This design was run with modified .lib files in place of the original ASAP7 PDK's. Gate delays, capacitances and power were changed (see the excerpt below), so these are not the results of the original ASAP7. The PDK's .lef, .gds and wire RC files are unchanged.

**config.mk**
```make
export PLATFORM = asap7
export DESIGN_NAME = xgmii_tx_framer
export DESIGN_NICKNAME = d
export VERILOG_FILES = /design/src/rtl/xgmii_tx_framer.sv
export SDC_FILE = /design/constraint.sdc
export NUM_CORES = 1
export LEC_CHECK = 0
export ABC_AREA = 1
export BUFFER_PORTS_ARGS = -buffer_cell BUFx4_ASAP7_75t_R
export CAP_MARGIN = 20
export CORE_ASPECT_RATIO = 0.5
export CORE_MARGIN = 1
export CORE_UTILIZATION = 38
export CORNER = TC
export DETAILED_ROUTE_END_ITERATION = 16
export GPL_ROUTABILITY_DRIVEN = 1
export GPL_TIMING_DRIVEN = 0
export SYNTH_ARGS = -nofsm -noshare
export SYNTH_HDL_FRONTEND = slang
export SYNTH_SLANG_ARGS = --single-unit
export TC_NLDM_LIB_FILES = /design/modified/asap7sc7p5t_AO_RVT_TT_nldm_211120.lib /design/modified/asap7sc7p5t_INVBUF_RVT_TT_nldm_220122.lib /design/modified/asap7sc7p5t_OA_RVT_TT_nldm_211120.lib /design/modified/asap7sc7p5t_SIMPLE_RVT_TT_nldm_211120.lib /design/modified/asap7sc7p5t_SEQ_RVT_TT_nldm_220123.lib
```
**constraint.sdc**
```tcl
# times in ps, capacitances in fF
create_clock -name xgmii_tx_clk -period 1485 [get_ports xgmii_tx_clk]
set_input_delay 74.25 -clock xgmii_tx_clk [delete_from_list [all_inputs] [get_ports xgmii_tx_clk]]
set_output_delay 74.25 -clock xgmii_tx_clk [all_outputs]
set_load 1 [all_outputs]
```
**src/rtl/xgmii_tx_framer.sv**
```systemverilog
// XGMII transmit framer: pops FIFO words, forwards START..TERM packets, enforces
// the inter-frame gap and aborts on underrun or over-length with an ERROR word.
module xgmii_tx_framer #(
  parameter int IFG_WORDS = 1,
  parameter int MAX_WORDS = 192,
  parameter int CNT_W     = 16
) (
  input  logic             xgmii_tx_clk,
  input  logic             sys_rst,
  input  logic [71:0]      dout,
  input  logic             empty,
  output logic             rd_en,
  output logic             rd_clk,
  output logic [71:0]      xgmii_txd,
  output logic [CNT_W-1:0] pkt_cnt,
  output logic [CNT_W-1:0] err_cnt,
  output logic [CNT_W-1:0] drop_cnt
);

  // state | meaning
  // HUNT  | output IDLE, pop and discard until a START word is seen
  // DATA  | forward packet words until TERM, abort on underrun or length
  // DROP  | discard the rest of an aborted packet up to its TERM
  // GAP   | no pops, IFG_WORDS idle words after a terminate

  localparam logic [71:0] IDLE_W = {8'hff, {8{8'h07}}};
  localparam logic [71:0] ERR_W  = {8'hff, {8{8'hfe}}};
  localparam int          WC_W   = $clog2(MAX_WORDS);
  localparam logic [WC_W-1:0] LAST_CNT = WC_W'(MAX_WORDS - 1);
  localparam logic [3:0]  GAP_LOAD = (IFG_WORDS > 0) ? 4'(IFG_WORDS - 1) : 4'd0;

  typedef enum logic [1:0] {HUNT, DATA, DROP, GAP} state_t;

  state_t          state;
  logic [WC_W-1:0] word_cnt;
  logic [3:0]      gap_cnt;
  logic            term_word;
  logic            start_word;

  function automatic logic is_term(input logic [71:0] w);
    logic hit;
    hit = 1'b0;
    for (int i = 0; i < 8; i++) begin
      if (w[64+i] && (w[8*i +: 8] == 8'hfd)) hit = 1'b1;
    end
    return hit;
  endfunction

  function automatic logic [CNT_W-1:0] sat_inc(input logic [CNT_W-1:0] v);
    return (&v) ? v : v + CNT_W'(1);
  endfunction

  assign term_word  = is_term(dout);
  assign start_word = dout[64] && (dout[7:0] == 8'hfb);

  assign rd_clk = xgmii_tx_clk;
  assign rd_en  = !sys_rst && !empty && (state != GAP);

  always_ff @(posedge xgmii_tx_clk or posedge sys_rst) begin
    if (sys_rst) begin
      state     <= HUNT;
      xgmii_txd <= IDLE_W;
      word_cnt  <= '0;
      gap_cnt   <= '0;
      pkt_cnt   <= '0;
      err_cnt   <= '0;
      drop_cnt  <= '0;
    end else begin
      xgmii_txd <= IDLE_W;
      case (state)
        HUNT: begin
          if (!empty) begin
            if (start_word) begin
              xgmii_txd <= dout;
              word_cnt  <= WC_W'(1);
              state     <= DATA;
            end else begin
              drop_cnt <= sat_inc(drop_cnt);
            end
          end
        end
        DATA: begin
          if (empty) begin
            xgmii_txd <= ERR_W;
            err_cnt   <= sat_inc(err_cnt);
            state     <= DROP;
          end else if (term_word) begin
            // terminate wins over the length limit on the same word
            xgmii_txd <= dout;
            pkt_cnt   <= sat_inc(pkt_cnt);
            word_cnt  <= word_cnt + WC_W'(1);
            if (IFG_WORDS == 0) begin
              state <= HUNT;
            end else begin
              state   <= GAP;
              gap_cnt <= GAP_LOAD;
            end
          end else if (word_cnt == LAST_CNT) begin
            xgmii_txd <= ERR_W;
            err_cnt   <= sat_inc(err_cnt);
            state     <= DROP;
          end else begin
            xgmii_txd <= dout;
            word_cnt  <= word_cnt + WC_W'(1);
          end
        end
        DROP: begin
          if (!empty && term_word) begin
            if (IFG_WORDS == 0) begin
              state <= HUNT;
            end else begin
              state   <= GAP;
              gap_cnt <= GAP_LOAD;
            end
          end
        end
        GAP: begin
          if (gap_cnt == 4'd0) state <= HUNT;
          else                 gap_cnt <= gap_cnt - 4'd1;
        end
        default: state <= HUNT;
      endcase
    end
  end

endmodule

```
**asap7_excerpts/config.mk**
```make
# Some lines of asap7/config.mk
# The design's config.mk overrides what is set with ?=.
export DONT_USE_CELLS          = *x1p*_ASAP7* *xp*_ASAP7*
export DONT_USE_CELLS          += SDF* ICG*
export IO_PLACER_H             ?= M4
export IO_PLACER_V             ?= M5
export MIN_ROUTING_LAYER       ?= M2
export MIN_CLK_ROUTING_LAYER   ?= M4
export MAX_ROUTING_LAYER       ?= M7
```
**asap7_excerpts/tech.lef**
```lef
# Some lines of asap7/lef/asap7_tech_1x_201209.lef
LAYER M1
  TYPE ROUTING ;
  DIRECTION VERTICAL ;
  PITCH 0.036 ;
  WIDTH 0.018 ;
END M1
LAYER M2
  TYPE ROUTING ;
  DIRECTION HORIZONTAL ;
  WIDTH 0.018 ;
  PITCH 0.045 0.036 ;
END M2
LAYER M3
  TYPE ROUTING ;
  DIRECTION VERTICAL ;
  PITCH 0.036 ;
  WIDTH 0.018 ;
END M3
LAYER M4
  TYPE ROUTING ;
  DIRECTION HORIZONTAL ;
  PITCH 0.048 ;
  WIDTH 0.024 ;
END M4
LAYER M5
  TYPE ROUTING ;
  DIRECTION VERTICAL ;
  PITCH 0.048 ;
  WIDTH 0.024 ;
END M5
LAYER M6
  TYPE ROUTING ;
  DIRECTION HORIZONTAL ;
  PITCH 0.064 ;
  WIDTH 0.032 ;
END M6
LAYER M7
  TYPE ROUTING ;
  DIRECTION VERTICAL ;
  PITCH 0.064 ;
  WIDTH 0.032 ;
  TYPE ROUTING ;
  DIRECTION VERTICAL ;
END M7
# Some lines of asap7/lef/asap7sc7p5t_28_R_1x_220121a.lef
SITE asap7sc7p5t
  CLASS CORE ;
  SIZE 0.054 BY 0.270 ;
END asap7sc7p5t
```
**asap7_excerpts/setRC.tcl**
```tcl
# Some lines of asap7/setRC.tcl
# kohm/um and fF/um, for estimates until the routed wires are extracted.
set_layer_rc -layer M2 -resistance 4.62311E-02 -capacitance 1.84542E-01
set_layer_rc -layer M3 -resistance 3.63251E-02 -capacitance 1.53955E-01
set_layer_rc -layer M4 -resistance 2.03083E-02 -capacitance 1.89434E-01
set_layer_rc -layer M5 -resistance 1.93005E-02 -capacitance 1.71593E-01
set_layer_rc -layer M6 -resistance 1.18619E-02 -capacitance 1.76146E-01
set_layer_rc -layer M7 -resistance 1.25311E-02 -capacitance 1.47030E-01
set_wire_rc -signal -resistance 3.23151E-02 -capacitance 1.73323E-01
set_wire_rc -clock -resistance 5.13971E-02 -capacitance 1.44549E-01
```
**asap7_excerpts/modified/cells.lib**
```liberty
/* Modified .lib (not the original ASAP7 values) */
/* An excerpt, not the whole library; the values are the modified ones that the flow read. It holds,
   for a selection of cell families, the type with the most instances after synthesis of run 1. The
   tables are samples, cut to their first index points. Units and nominal conditions, the same in
   each file, are given once. Other cells, attributes and tables are omitted. */
/* /design/modified/asap7sc7p5t_AO_RVT_TT_nldm_211120.lib (modified) */
library (asap7sc7p5t_AO_RVT_TT_nldm_211120) {
  delay_model : table_lookup;
  capacitive_load_unit (1,ff);
  leakage_power_unit : "1pW";
  time_unit : "1ps";
  voltage_unit : "1V";
  input_threshold_pct_fall : 50;
  input_threshold_pct_rise : 50;
  nom_voltage : 0.7;
  output_threshold_pct_fall : 50;
  output_threshold_pct_rise : 50;
  slew_lower_threshold_pct_fall : 10;
  slew_lower_threshold_pct_rise : 10;
  slew_upper_threshold_pct_fall : 90;
  slew_upper_threshold_pct_rise : 90;
  lu_table_template (delay_template_7x7_x1) {
    variable_1 : input_net_transition;
    variable_2 : total_output_net_capacitance;
  }
  cell (AO21x1_ASAP7_75t_R) {
    area : 0.08748;
    leakage_power () {
      value : 205.053;
    }
    pin (Y) {
      direction : output;
      function : "(A1 * A2) + (B)";
      timing () {
        related_pin : "A1";
        timing_sense : positive_unate;
        timing_type : combinational;
        cell_rise (delay_template_7x7_x1) {
          index_1 ("5, 10, 20");
          index_2 ("0.72, 1.44, 2.88");
          values ( \
            "20.3625, 24.3591, 31.6214", \
            "21.7155, 25.7102, 32.9658", \
            "24.2008, 28.1998, 35.4702" \
          );
        }
      }
    }
    pin (A1) {
      direction : input;
      capacitance : 0.511543;
    }
    pin (A2) {
      direction : input;
      capacitance : 0.524418;
    }
    pin (B) {
      direction : input;
      capacitance : 0.525078;
    }
  }
}
/* /design/modified/asap7sc7p5t_INVBUF_RVT_TT_nldm_220122.lib (modified) */
library (asap7sc7p5t_INVBUF_RVT_TT_nldm_211120) {
  lu_table_template (delay_template_7x7_x1) {
    variable_1 : input_net_transition;
    variable_2 : total_output_net_capacitance;
  }
  cell (BUFx6f_ASAP7_75t_R) {
    area : 0.1458;
    leakage_power () {
      value : 409.272;
    }
    pin (Y) {
      direction : output;
      function : "A";
      timing () {
        related_pin : "A";
        timing_sense : positive_unate;
        timing_type : combinational;
        cell_rise (delay_template_7x7_x1) {
          index_1 ("5, 10, 20");
          index_2 ("2.88, 5.76, 11.52");
          values ( \
            "14.1013, 16.426, 20.5084", \
            "15.7631, 18.0829, 22.1712", \
            "18.9365, 21.2469, 25.3182" \
          );
        }
      }
    }
    pin (A) {
      direction : input;
      capacitance : 1.40736;
    }
  }
  cell (INVx1_ASAP7_75t_R) {
    area : 0.04374;
    leakage_power () {
      value : 71.1107;
    }
    pin (Y) {
      direction : output;
      function : "!A";
      timing () {
        related_pin : "A";
        timing_sense : negative_unate;
        timing_type : combinational;
        cell_rise (delay_template_7x7_x1) {
          index_1 ("5, 10");
          index_2 ("0.72, 1.44, 2.88");
          values ( \
            "7.59787, 10.8254, 17.1331", \
            "9.5693, 12.7775, 19.0442" \
          );
        }
      }
    }
    pin (A) {
      direction : input;
      capacitance : 0.632327;
    }
  }
}
/* /design/modified/asap7sc7p5t_OA_RVT_TT_nldm_211120.lib (modified) */
library (asap7sc7p5t_OA_RVT_TT_nldm_211120) {
  lu_table_template (delay_template_7x7_x1) {
    variable_1 : input_net_transition;
    variable_2 : total_output_net_capacitance;
  }
  cell (OAI21x1_ASAP7_75t_R) {
    area : 0.11664;
    leakage_power () {
      value : 166.701;
    }
    pin (Y) {
      direction : output;
      function : "(!A1 * !A2) + (!B)";
      timing () {
        related_pin : "A1";
        timing_sense : negative_unate;
        timing_type : combinational;
        cell_rise (delay_template_7x7_x1) {
          index_1 ("5, 10");
          index_2 ("0.72, 1.44");
          values ( \
            "10.9515, 13.9723", \
            "12.5595, 15.6106" \
          );
        }
      }
    }
    pin (A1) {
      direction : input;
      capacitance : 1.23476;
    }
    pin (A2) {
      direction : input;
      capacitance : 1.05727;
    }
    pin (B) {
      direction : input;
      capacitance : 1.38827;
    }
  }
}
/* /design/modified/asap7sc7p5t_SIMPLE_RVT_TT_nldm_211120.lib (modified) */
library (asap7sc7p5t_SIMPLE_RVT_TT_nldm_211120) {
  lu_table_template (delay_template_7x7_x1) {
    variable_1 : input_net_transition;
    variable_2 : total_output_net_capacitance;
  }
  power_lut_template (power_template_7x7_x1) {
    variable_1 : input_transition_time;
    variable_2 : total_output_net_capacitance;
  }
  cell (AND2x2_ASAP7_75t_R) {
    area : 0.08748;
    leakage_power () {
      value : 133.31;
    }
    pin (Y) {
      direction : output;
      function : "(A * B)";
      timing () {
        related_pin : "A";
        timing_sense : positive_unate;
        timing_type : combinational;
        cell_rise (delay_template_7x7_x1) {
          index_1 ("5, 10");
          index_2 ("1.44, 2.88");
          values ( \
            "19.2292, 22.775", \
            "20.4278, 23.963" \
          );
        }
      }
    }
    pin (A) {
      direction : input;
      capacitance : 0.536492;
    }
    pin (B) {
      direction : input;
      capacitance : 0.584217;
    }
  }
  cell (NAND2x1_ASAP7_75t_R) {
    area : 0.08748;
    leakage_power () {
      value : 102.184;
    }
    pin (Y) {
      direction : output;
      function : "(!A) + (!B)";
      timing () {
        related_pin : "A";
        timing_sense : negative_unate;
        timing_type : combinational;
        cell_rise (delay_template_7x7_x1) {
          index_1 ("5, 10");
          index_2 ("0.72, 1.44, 2.88");
          values ( \
            "7.8866, 10.1394, 14.5333", \
            "9.1903, 11.517, 15.8963" \
          );
        }
      }
      internal_power () {
        related_pin : "B";
        rise_power (power_template_7x7_x1) {
          index_1 ("5, 10");
          index_2 ("0.72, 1.44");
          values ( \
            "0.250125, 0.260074", \
            "0.240284, 0.24808" \
          );
        }
      }
    }
    pin (A) {
      direction : input;
      capacitance : 1.23773;
    }
    pin (B) {
      direction : input;
      capacitance : 1.23791;
    }
  }
  cell (NOR2x1_ASAP7_75t_R) {
    area : 0.08748;
    leakage_power () {
      value : 101.758;
    }
    pin (Y) {
      direction : output;
      function : "(!A * !B)";
      timing () {
        related_pin : "A";
        timing_sense : negative_unate;
        timing_type : combinational;
        cell_rise (delay_template_7x7_x1) {
          index_1 ("5, 10, 20");
          index_2 ("0.72, 1.44, 2.88");
          values ( \
            "6.45732, 8.40936, 12.2549", \
            "7.50346, 9.4709, 13.3364", \
            "9.16443, 11.3537, 15.24" \
          );
        }
      }
      internal_power () {
        related_pin : "B";
        rise_power (power_template_7x7_x1) {
          index_1 ("5, 10, 20");
          index_2 ("0.72, 1.44");
          values ( \
            "0.264574, 0.269759", \
            "0.256186, 0.264164", \
            "0.250427, 0.254678" \
          );
        }
      }
    }
    pin (A) {
      direction : input;
      capacitance : 1.06144;
    }
    pin (B) {
      direction : input;
      capacitance : 1.07821;
    }
  }
  cell (OR3x1_ASAP7_75t_R) {
    area : 0.08748;
    leakage_power () {
      value : 151.143;
    }
    pin (Y) {
      direction : output;
      function : "(A) + (B) + (C)";
      timing () {
        related_pin : "A";
        timing_sense : positive_unate;
        timing_type : combinational;
        cell_rise (delay_template_7x7_x1) {
          index_1 ("5, 10, 20");
          index_2 ("0.72, 1.44, 2.88");
          values ( \
            "9.71243, 11.9464, 16.1919", \
            "10.9357, 13.1655, 17.4177", \
            "13.0344, 15.2696, 19.5265" \
          );
        }
      }
    }
    pin (A) {
      direction : input;
      capacitance : 0.526443;
    }
    pin (B) {
      direction : input;
      capacitance : 0.492225;
    }
    pin (C) {
      direction : input;
      capacitance : 0.49248;
    }
  }
  cell (TIEHIx1_ASAP7_75t_R) {
    area : 0.04374;
    leakage_power () {
      value : 1.10481;
    }
    pin (H) {
      direction : output;
      function : "1";
    }
  }
  cell (XOR2x2_ASAP7_75t_R) {
    area : 0.16038;
    leakage_power () {
      value : 189.043;
    }
    pin (Y) {
      direction : output;
      function : "(A * !B) + (!A * B)";
      timing () {
        related_pin : "A";
        timing_sense : positive_unate;
        timing_type : combinational;
        when : "!B";
        cell_rise (delay_template_7x7_x1) {
          index_1 ("5, 10, 20");
          index_2 ("1.44, 2.88");
          values ( \
            "17.9179, 20.9567", \
            "18.8562, 21.893", \
            "20.5961, 23.6186" \
          );
        }
      }
    }
    pin (A) {
      direction : input;
      capacitance : 0.939254;
    }
    pin (B) {
      direction : input;
      capacitance : 0.991472;
    }
  }
}
/* /design/modified/asap7sc7p5t_SEQ_RVT_TT_nldm_220123.lib (modified) */
library (asap7sc7p5t_SEQ_RVT_TT_nldm_220123) {
  lu_table_template (delay_template_7x7) {
    variable_1 : input_net_transition;
    variable_2 : total_output_net_capacitance;
  }
  power_lut_template (passive_power_template_7x1) {
    variable_1 : input_transition_time;
  }
  cell (DFFASRHQNx1_ASAP7_75t_R) {
    area : 0.37908;
    leakage_power () {
      value : 302.983;
    }
    pin (QN) {
      direction : output;
      function : "IQN";
      timing () {
        related_pin : "CLK";
        timing_sense : non_unate;
        timing_type : rising_edge;
        cell_rise (delay_template_7x7) {
          index_1 ("5, 10, 20");
          index_2 ("0.72, 1.44, 2.88");
          values ( \
            "42.0545, 46.3075, 53.3013", \
            "43.4688, 47.7204, 54.7189", \
            "46.2202, 50.486, 57.477" \
          );
        }
      }
    }
    pin (CLK) {
      direction : input;
      capacitance : 0.490673;
      internal_power () {
        when : "(!D * !RESETN * !SETN * !QN)";
        rise_power (passive_power_template_7x1) {
          index_1 ("5, 10, 20");
          values ( \
            "0.269684, 0.266749, 0.26182" \
          );
        }
      }
    }
    pin (D) {
      direction : input;
      capacitance : 0.59538;
    }
    pin (RESETN) {
      direction : input;
      capacitance : 0.784177;
    }
    pin (SETN) {
      direction : input;
      capacitance : 1.14422;
    }
    ff (IQN,IQNN) {
      clear : "!SETN";
      clocked_on : "CLK";
      next_state : "!D";
      preset : "!RESETN";
    }
  }
}
```
Results with the modified .lib:
### Cells and area after synthesis of run 1, for the excerpt's cell types

Instances and area
* INVx1: number 144, area of all instances 6.299 um2
* NOR2x1: number 139, area of all instances 12.160 um2
* DFFASRHQNx1: number 134, area of all instances 50.797 um2
* NAND2x1: number 125, area of all instances 10.935 um2
* OAI21x1: number 80, area of all instances 9.331 um2
* XOR2x2: number 47, area of all instances 7.538 um2
* OR3x1: number 25, area of all instances 2.187 um2
* BUFx6f: number 14, area of all instances 2.041 um2
* AO21x1: number 12, area of all instances 1.050 um2
* AND2x2: number 7, area of all instances 0.612 um2
* TIEHIx1: number 1, area of all instances 0.044 um2
* types not in the excerpt (23): number 164, area of all instances 21.826 um2
* all cells: number 892, area of all instances 124.819 um2

Results with the modified .lib:
==> results of run 1 <==
[final timing paths]
kind | from | to | slack [ps] | cells after the start
hold / removal | dout[42] | xgmii_txd[42] | 4 | 3
hold reg to reg | err_cnt[15] | err_cnt[15] | 51 | 1
max in group asynchronous | sys_rst | xgmii_txd[71] | 1301 | 5
setup / recovery | xgmii_tx_clk | rd_clk | 584 | 4
min in group asynchronous | sys_rst | err_cnt[5] | 15 | 3
setup reg to reg | state[1] | drop_cnt[3] | 1207 | 11
[layer usage]
metal  GRT usage  wire, µm
M7             0         0
M6             0         0
M5        0.0378       189
M4        0.0250       147
M3         0.176      1400
M2         0.174      1010
[power groups by stage]
stage | registers (W) | logic, W | clock network [W]
2_1_floorplan | 0.000154 | 0.000196 | 0.00000113
3_3_place_gp | 0.000156 | 0.000274 | 0.00000273
3_5_place_dp | 0.000156 | 0.000276 | 0.00000273
4_1_cts | 0.000154 | 0.000278 | 0.000175
5_1_grt | 0.000156 | 0.000288 | 0.000178
6_report | 0.000154 | 0.000276 | 0.000173
[cells by family after synthesis]
| kind of cell | synth area share |
|---|---|
| AND/OR/NAND/NOR | 0.337 |
| buffers and inverters | 0.102 |
| flip-flops | 0.407 |
| AO/OA/AOI/OAI | 0.0938 |
| XOR/XNOR | 0.0604 |
| other | 0.000350 |
[sequential cells by signal, indices dropped and copies added, names as in the netlist]
register   flops
xgmii_txd     72
drop_cnt      16
err_cnt       16
pkt_cnt       16
word_cnt       8
gap_cnt        4
state          2
[worst max-delay path: cells and delay by family]
family,cells,cell delay [ps]
buffers and inverters,4,83
[per-stage QoR]
stage | cell area [µm²] | utilization | hold WS (ps)
after floorplan | 131 | - | 48.7
after global placement | 154 | 0.474 | 51.2
after detailed placement | 155 | 0.478 | 51.4
after CTS | 164 | 0.504 | 0.227
after global routing | 164 | 0.506 | 0.439
final | 164 | 0.506 | 3.92
[cell usage in the layout (no fill, tap or decap), types with 2 or more instances in the layout]
cell         Yosys  final
NAND2x1        125    125
INVx3            7     10
BUFx8            0      5
XOR2x2          47     47
OR3x1           25     25
BUFx4            0    195
BUFx6f          14     14
INVx4            1      4
BUFx10           0      2
BUFx2            9     28
OR4x1            7      7
BUFx24           0      3
INVx5            3      8
OA21x2          12     12
BUFx16f          0     16
OAI21x1         80     80
NOR2x2          32     32
DFFASRHQNx1    134    134
INVx2           22     22
NOR2x1         139    139
BUFx3            2      2
INVx1          144    143
NAND3x2          5      5
AND3x1           6      6
TIEHIx1          1    134
NOR3x1          16     16
OR2x2            2      2
AO21x1          12     12
AND2x2           7      7
BUFx12f          4      4
INVx6            0      2
NOR3x2           7      7
NAND2x2         14     14
NAND3x1          9      9
[layout make-up]
cell class	instances	area share
multi-input cells	549	0.373
flip-flops and latches	134	0.309
repair buffers	216	0.137
inverters	178	0.0528
clock buffers	24	0.0397
tie cells	134	0.0357
plain buffers	30	0.0246
well taps	118	0.0209
clock inverters	12	0.00692
[what timing repair did]
action | 4_1_cts | 5_1_grt
hold buffers | 10 | 9
endpoints found under the setup margin | 0 | 0
setup buffers | 0 | 0
endpoints found under the hold margin | 18 | 9
==> impl_summary.md, run 1 <==
Detailed routing
Detailed routing inserted a total of between 8k and 9k vias. The detailed-route vias per instance is 6.09. For this run, design rule violations remaining after detail routing come to 0. The count of nets left with antenna violations once routing finished came out at 0. The first detailed-routing pass ran for 4 iterations. The wire length per cell is 1.97 µm. For this block, the initial DRC count from the detailed router was 220. For this block, the routed nets add up to 2740 µm of wire.

STA
The transition time at the pin with the least slew margin is 91.4 ps. The total negative slack is 0 ps. Measured against its own limit, the worst slew margin works out to 0.714. The count of final max-slew check failures was 0. Clock skew on the completed layout was measured at 10.1 ps.

The setup slack of the critical path after layout is roughly 600 ps. Setup repair after global routing left no endpoint under its margin. The final count of hold timing violations came to 0. The final count of negative-setup-slack endpoints is 0.

Layout
The number of filler instances in the final layout is 1667. The multi-input combinational cells in the finished layout cover a total of 61.3 µm². The area overhead of the layout relative to synthesis is 31.6%.

The share of post-route cells with drive strength above 1 is 0.350. The net count reported at finish is about 1.3k. Summing all flip-flop and latch instances after layout gives 50.8 µm². The number of non-filler instances in the completed layout is 1395. The final antenna diode count is 0.

Clock tree
The insertion delay to the later sink of the worst-skew pair is ~100 ps. The post-cts resize count is 0. The clock transition at the registers of the reported paths is 13 ps.

The TritonCTS clock tree is built.

Outcome
The run finished with clean final reports.

Power
For this design the ratio of total power to cell area is 3670 nW/µm². The share of total power dissipated in combinational logic is 0.458. The static power due to leakage is around 150 nW. The part of the total power dissipated in sequential elements is 0.256. The reported net switching power is between 0.0002 and 0.00025 W. Internal power comes to 0.000382 W. The portion of total power attributed to the clock network is 0.287. The worst vdd rail ir drop is approximately 1200 µV.

The fraction of power spent switching nets is 0.365. Summing internal, switching and leakage power gives approximately 0.0006 W.

Setup path
The most numerous cell type found on the critical path is BUFx8. The type of element capturing the critical path is an output pin. The required time at the endpoint of the critical path is 1411 ps. The biggest fanout along the worst timing path is 2. The critical path goes through BUFx8, BUFx8, BUFx2, BUFx4. The critical path launch point type is a clock port.

For this run, the slowest stage of the critical path takes 24 ps. The category of the most critical setup path is clock port to output pin. At the worst endpoint, the arrival time is around 830 ps. The largest individual stage delay along the critical path comes from the cell BUFx4.

Placed design
The number of buffers added on ports is 195. Detailed placement ended at an HPWL of ~2200 µm. Routability-driven placement finished with a final weighted congestion of 0.570.

Prior to clock tree synthesis, the placed netlist has a worst setup slack of 630 ps. Including well taps, the total number of placed cells is 1341.

Logic synthesis
Yosys attributes the largest share of cell area to DFFASRHQNx1, NOR2x1, NAND2x1. The biggest area contributor in the post-synthesis netlist is DFFASRHQNx1. The number of synthesized register bits is 134. In the synthesized netlist, the number of instances is 892. For this run, the register share of the synthesized area comes to 0.407. The netlist uses 34 different library cells. INVx1 is the most common cell in the netlist. The fraction of registers with async set or reset after synthesis is 1.00. A synthesized cell averages 0.140 µm². Among all flip-flop cells after synthesis, the most frequent one is DFFASRHQNx1. The number of warnings issued by yosys is 1. The cell area that synthesis handed to floorplanning was about 120 µm². In the synthesized netlist, the cells that appear most often are INVx1, NOR2x1, DFFASRHQNx1. The top-area cell type share of the netlist area is 0.407.

Flow run
The max capacitance violation total is 0.

Floorplan
The horizontal die dimension is roughly 28 µm. The y dimension of the die is 14.8 µm. The starting density of the core is 0.384. The core region is 325 µm².

The number of cell rows is 47. The number of I/O pins is 197. The die covers 409 µm².

Global routing
Across every metal layer, demand over resource in global routing totals 0.0845. The number of global-route vias before repair was 8289. The first global-routing pass estimated 4260 µm of wire. After global routing the overflow that remains totals 0. The maximum number of pins on one net before global-route repair is 45.

Worst hold path
The worst hold path belongs to the class primary input to flip-flop.
Power figures use the tool's default switching activity.
==> run 2, diff against run 1 <==
==> constraint.sdc (replaced) <==
# times in ps, capacitances in fF
create_clock -name xgmii_tx_clk -period 820 [get_ports xgmii_tx_clk]
set_input_delay 41 -clock xgmii_tx_clk [delete_from_list [all_inputs] [get_ports xgmii_tx_clk]]
set_output_delay 41 -clock xgmii_tx_clk [all_outputs]
set_load 1 [all_outputs]
Results with the modified .lib:
==> run 2 against run 1 <==
Effect of this change:
- clock power up 81%
- combinational power grew 86%
- die area stayed put
- first-iteration DRC count is 8.6% lower
- via count grew 6.8%
- flip-flop and latch count unchanged
- highest routed layer unchanged
==> impl_summary.md, run 2 (synthesized netlist as in run 1, its figures left out) <==
Layout
The top cell types in the final layout, fill and taps aside, are BUFx4, BUFx2, INVx1. The final layout contains 1473 nets. The final cell utilization of the core is 0.536.

Relative to the synthesized area, the layout overhead comes to 39.4%. The most common cell after layout, fill and taps aside is BUFx4. The post-route cell area is 174 µm². The share of post-route cells with drive strength above 1 is 0.412. The final antenna diode count is 0. The number of flip-flops in the largest register is just over 70. The number of filler instances in the final layout is roughly 1.7k.

Counting flops per register, the top entry is xgmii_txd.

Clock tree
The TritonCTS clock tree is built. The number of hold buffers added after cts is roughly 150. The clock transition at the registers of the reported paths is 14 ps. After clock tree synthesis, the setup repair step added 0 buffers. The insertion delay to the later sink of the worst-skew pair is about 100 ps. In this run, post-CTS repair resized a total of 0 instances.

Setup path
The capture instance of the worst register-to-register path is drop_cnt[3]. The largest individual stage delay along the critical path comes from the cell BUFx4. Together, buffers and inverters on the worst path number 4. The critical path crosses 4 cells after its start point.

Along the worst path, the maximum fanout reaches 2. The worst reg2reg path depth is 11. The endpoint arrival time on the critical path is 494 ps.

The launching element of the worst setup path is xgmii_tx_clk. The worst setup path is captured at an output pin. For this run, the slowest stage of the critical path takes 24 ps. Following the worst setup path forward leads to its endpoint at rd_clk. Among cell families on the critical path, the largest total delay comes from buffers and inverters.

By startpoint and endpoint, the worst setup path is classified as clock port to output pin. The reg-to-reg startpoint is state[1]. At the worst endpoint, the required time is 779 ps. The worst register-to-register path has a setup slack of 541 ps. The signal on the critical path passes through BUFx8, BUFx8, BUFx2, BUFx4. The dominant cell type by count on the critical path is BUFx8.

The critical path launch point type is a clock port.

Detailed routing
The DRC violations left is 0. The wire length per cell is between 1.5 and 2 µm. The detailed-route vias per instance is 5.93. The detailed-route wire length is roughly 2800 µm. Once detail routing completed, the nets flagged for antenna violations numbered 0.

The DRC marker count from the first detailed-route iteration is 201. The number of detailed-route iterations in the first pass is 4. The detailed router placed 9074 vias in this run.

STA
The worst clock skew is 9.89 ps. The worst path meets setup with 285 ps of slack. The final count of hold timing violations is 0. The count of final max-slew check failures was 0. The transition time at the pin with the least slew margin is 81.9 ps. The final count of negative-setup-slack endpoints is 0.

The relative slew slack is 0.744. Setup repair after global routing left no endpoint under its margin.

Placed design
After detailed placement, the total cell area comes to 155 µm². At the end of routability-driven placement, the weighted congestion stood at 0.570. The worst-case setup slack after placement is 331 ps.

The number of buffers added on ports is 195. The wire-length estimate of the detail-placed layout is about 2200 µm.

Worst hold path
The worst min-delay path category is primary input to flip-flop.

Floorplan
The floorplan has 47 rows. The die covers 409 µm². In this run the standard cell core region covers 325 µm². The horizontal die dimension is 27.6 µm. The y dimension of the die is 14.8 µm. The initial utilization of the core area, before any placement, comes to 0.384. The number of I/O pins is 197.

Power
VDD sags by at most around 2200 µV. After layout, the design draws a total of 0.00111 W. The cell area power density is 6350 nW/µm².

Summed over all cells, the static leakage comes to 159 nW.

Global routing
Entering global routing, the biggest net connects 45 pins. The aggregate global routing overflow is 0. The combined global-route utilization of all metal layers is 0.0881. The number of global-route vias before repair came to 9099. The global-route wire length before repair is 4490 µm.

Outcome
The run finished with clean final reports.

Flow run
Max-cap violations in this run came to 0.
[run 2: cell types whose count changed in the layout (fill, tap and decap cells not counted), sizes merged]
cell  change
BUF     +134
[run 2: per-stage QoR]
stage	std cells	hold slack (ps)	TNS, ps
floorplan	1025	44.2	0
global placement	1338	51.2	-1999
detailed placement	1341	51.4	0
CTS	1527	0.286	0
global route	1529	0.0468	0
finish	1529	3.01	0
[run 2: worst min-delay path by stage]
stage / startpoint / to / slack [ps] / cells after the start
after CTS: dout[5] / xgmii_txd[5] / 0.3 / 5
after global routing: dout[17] / xgmii_txd[17] / 0.05 / 4
after global placement: err_cnt[15] / err_cnt[15] / 51 / 1
final: dout[17] / xgmii_txd[17] / 3 / 4
after floorplan: dout[10] / xgmii_txd[10] / 44 / 2
after detailed placement: err_cnt[15] / err_cnt[15] / 51 / 1
[run 2: power breakdown]
group | switching [W] | internal [W]
Combinational | 0.000259 | 0.000255
Sequential | 0.0000348 | 0.000244
Clock | 0.000109 | 0.000204
[run 2: final cells by class]
| class | instances | area [µm²] | area share |
|---|---|---|---|
| clock inverter | 12 | 1.14 | 0.00653 |
| sequential | 134 | 50.8 | 0.292 |
| inverter | 178 | 8.68 | 0.0498 |
| clock buffer | 24 | 6.52 | 0.0374 |
| tap | 118 | 3.44 | 0.0198 |
| multi-input combinational | 549 | 61.3 | 0.352 |
| buffer | 30 | 4.04 | 0.0232 |
| tie | 134 | 5.86 | 0.0337 |
| timing repair buffer | 350 | 32.3 | 0.185 |
[run 2: worst reg2reg max path: stages (launching register included)]
cell         delay, ps
DFFASRHQNx1         57
BUFx12f             28
INVx8               18
NOR2x2               9
INVx2               11
NOR2x1              11
NAND2x1             23
INVx2               25
NAND2x1             20
BUFx6f              26
NOR2x1              12
XOR2x2              25
[run 2: layer usage]
metal	global-route usage	up-vias	wire, µm
M7	0	-	0
M6	0	0	0
M5	0.0366	0	182
M4	0.0250	203	154
M3	0.190	417	1480
M2	0.178	4919	1030
M1	-	3535	-
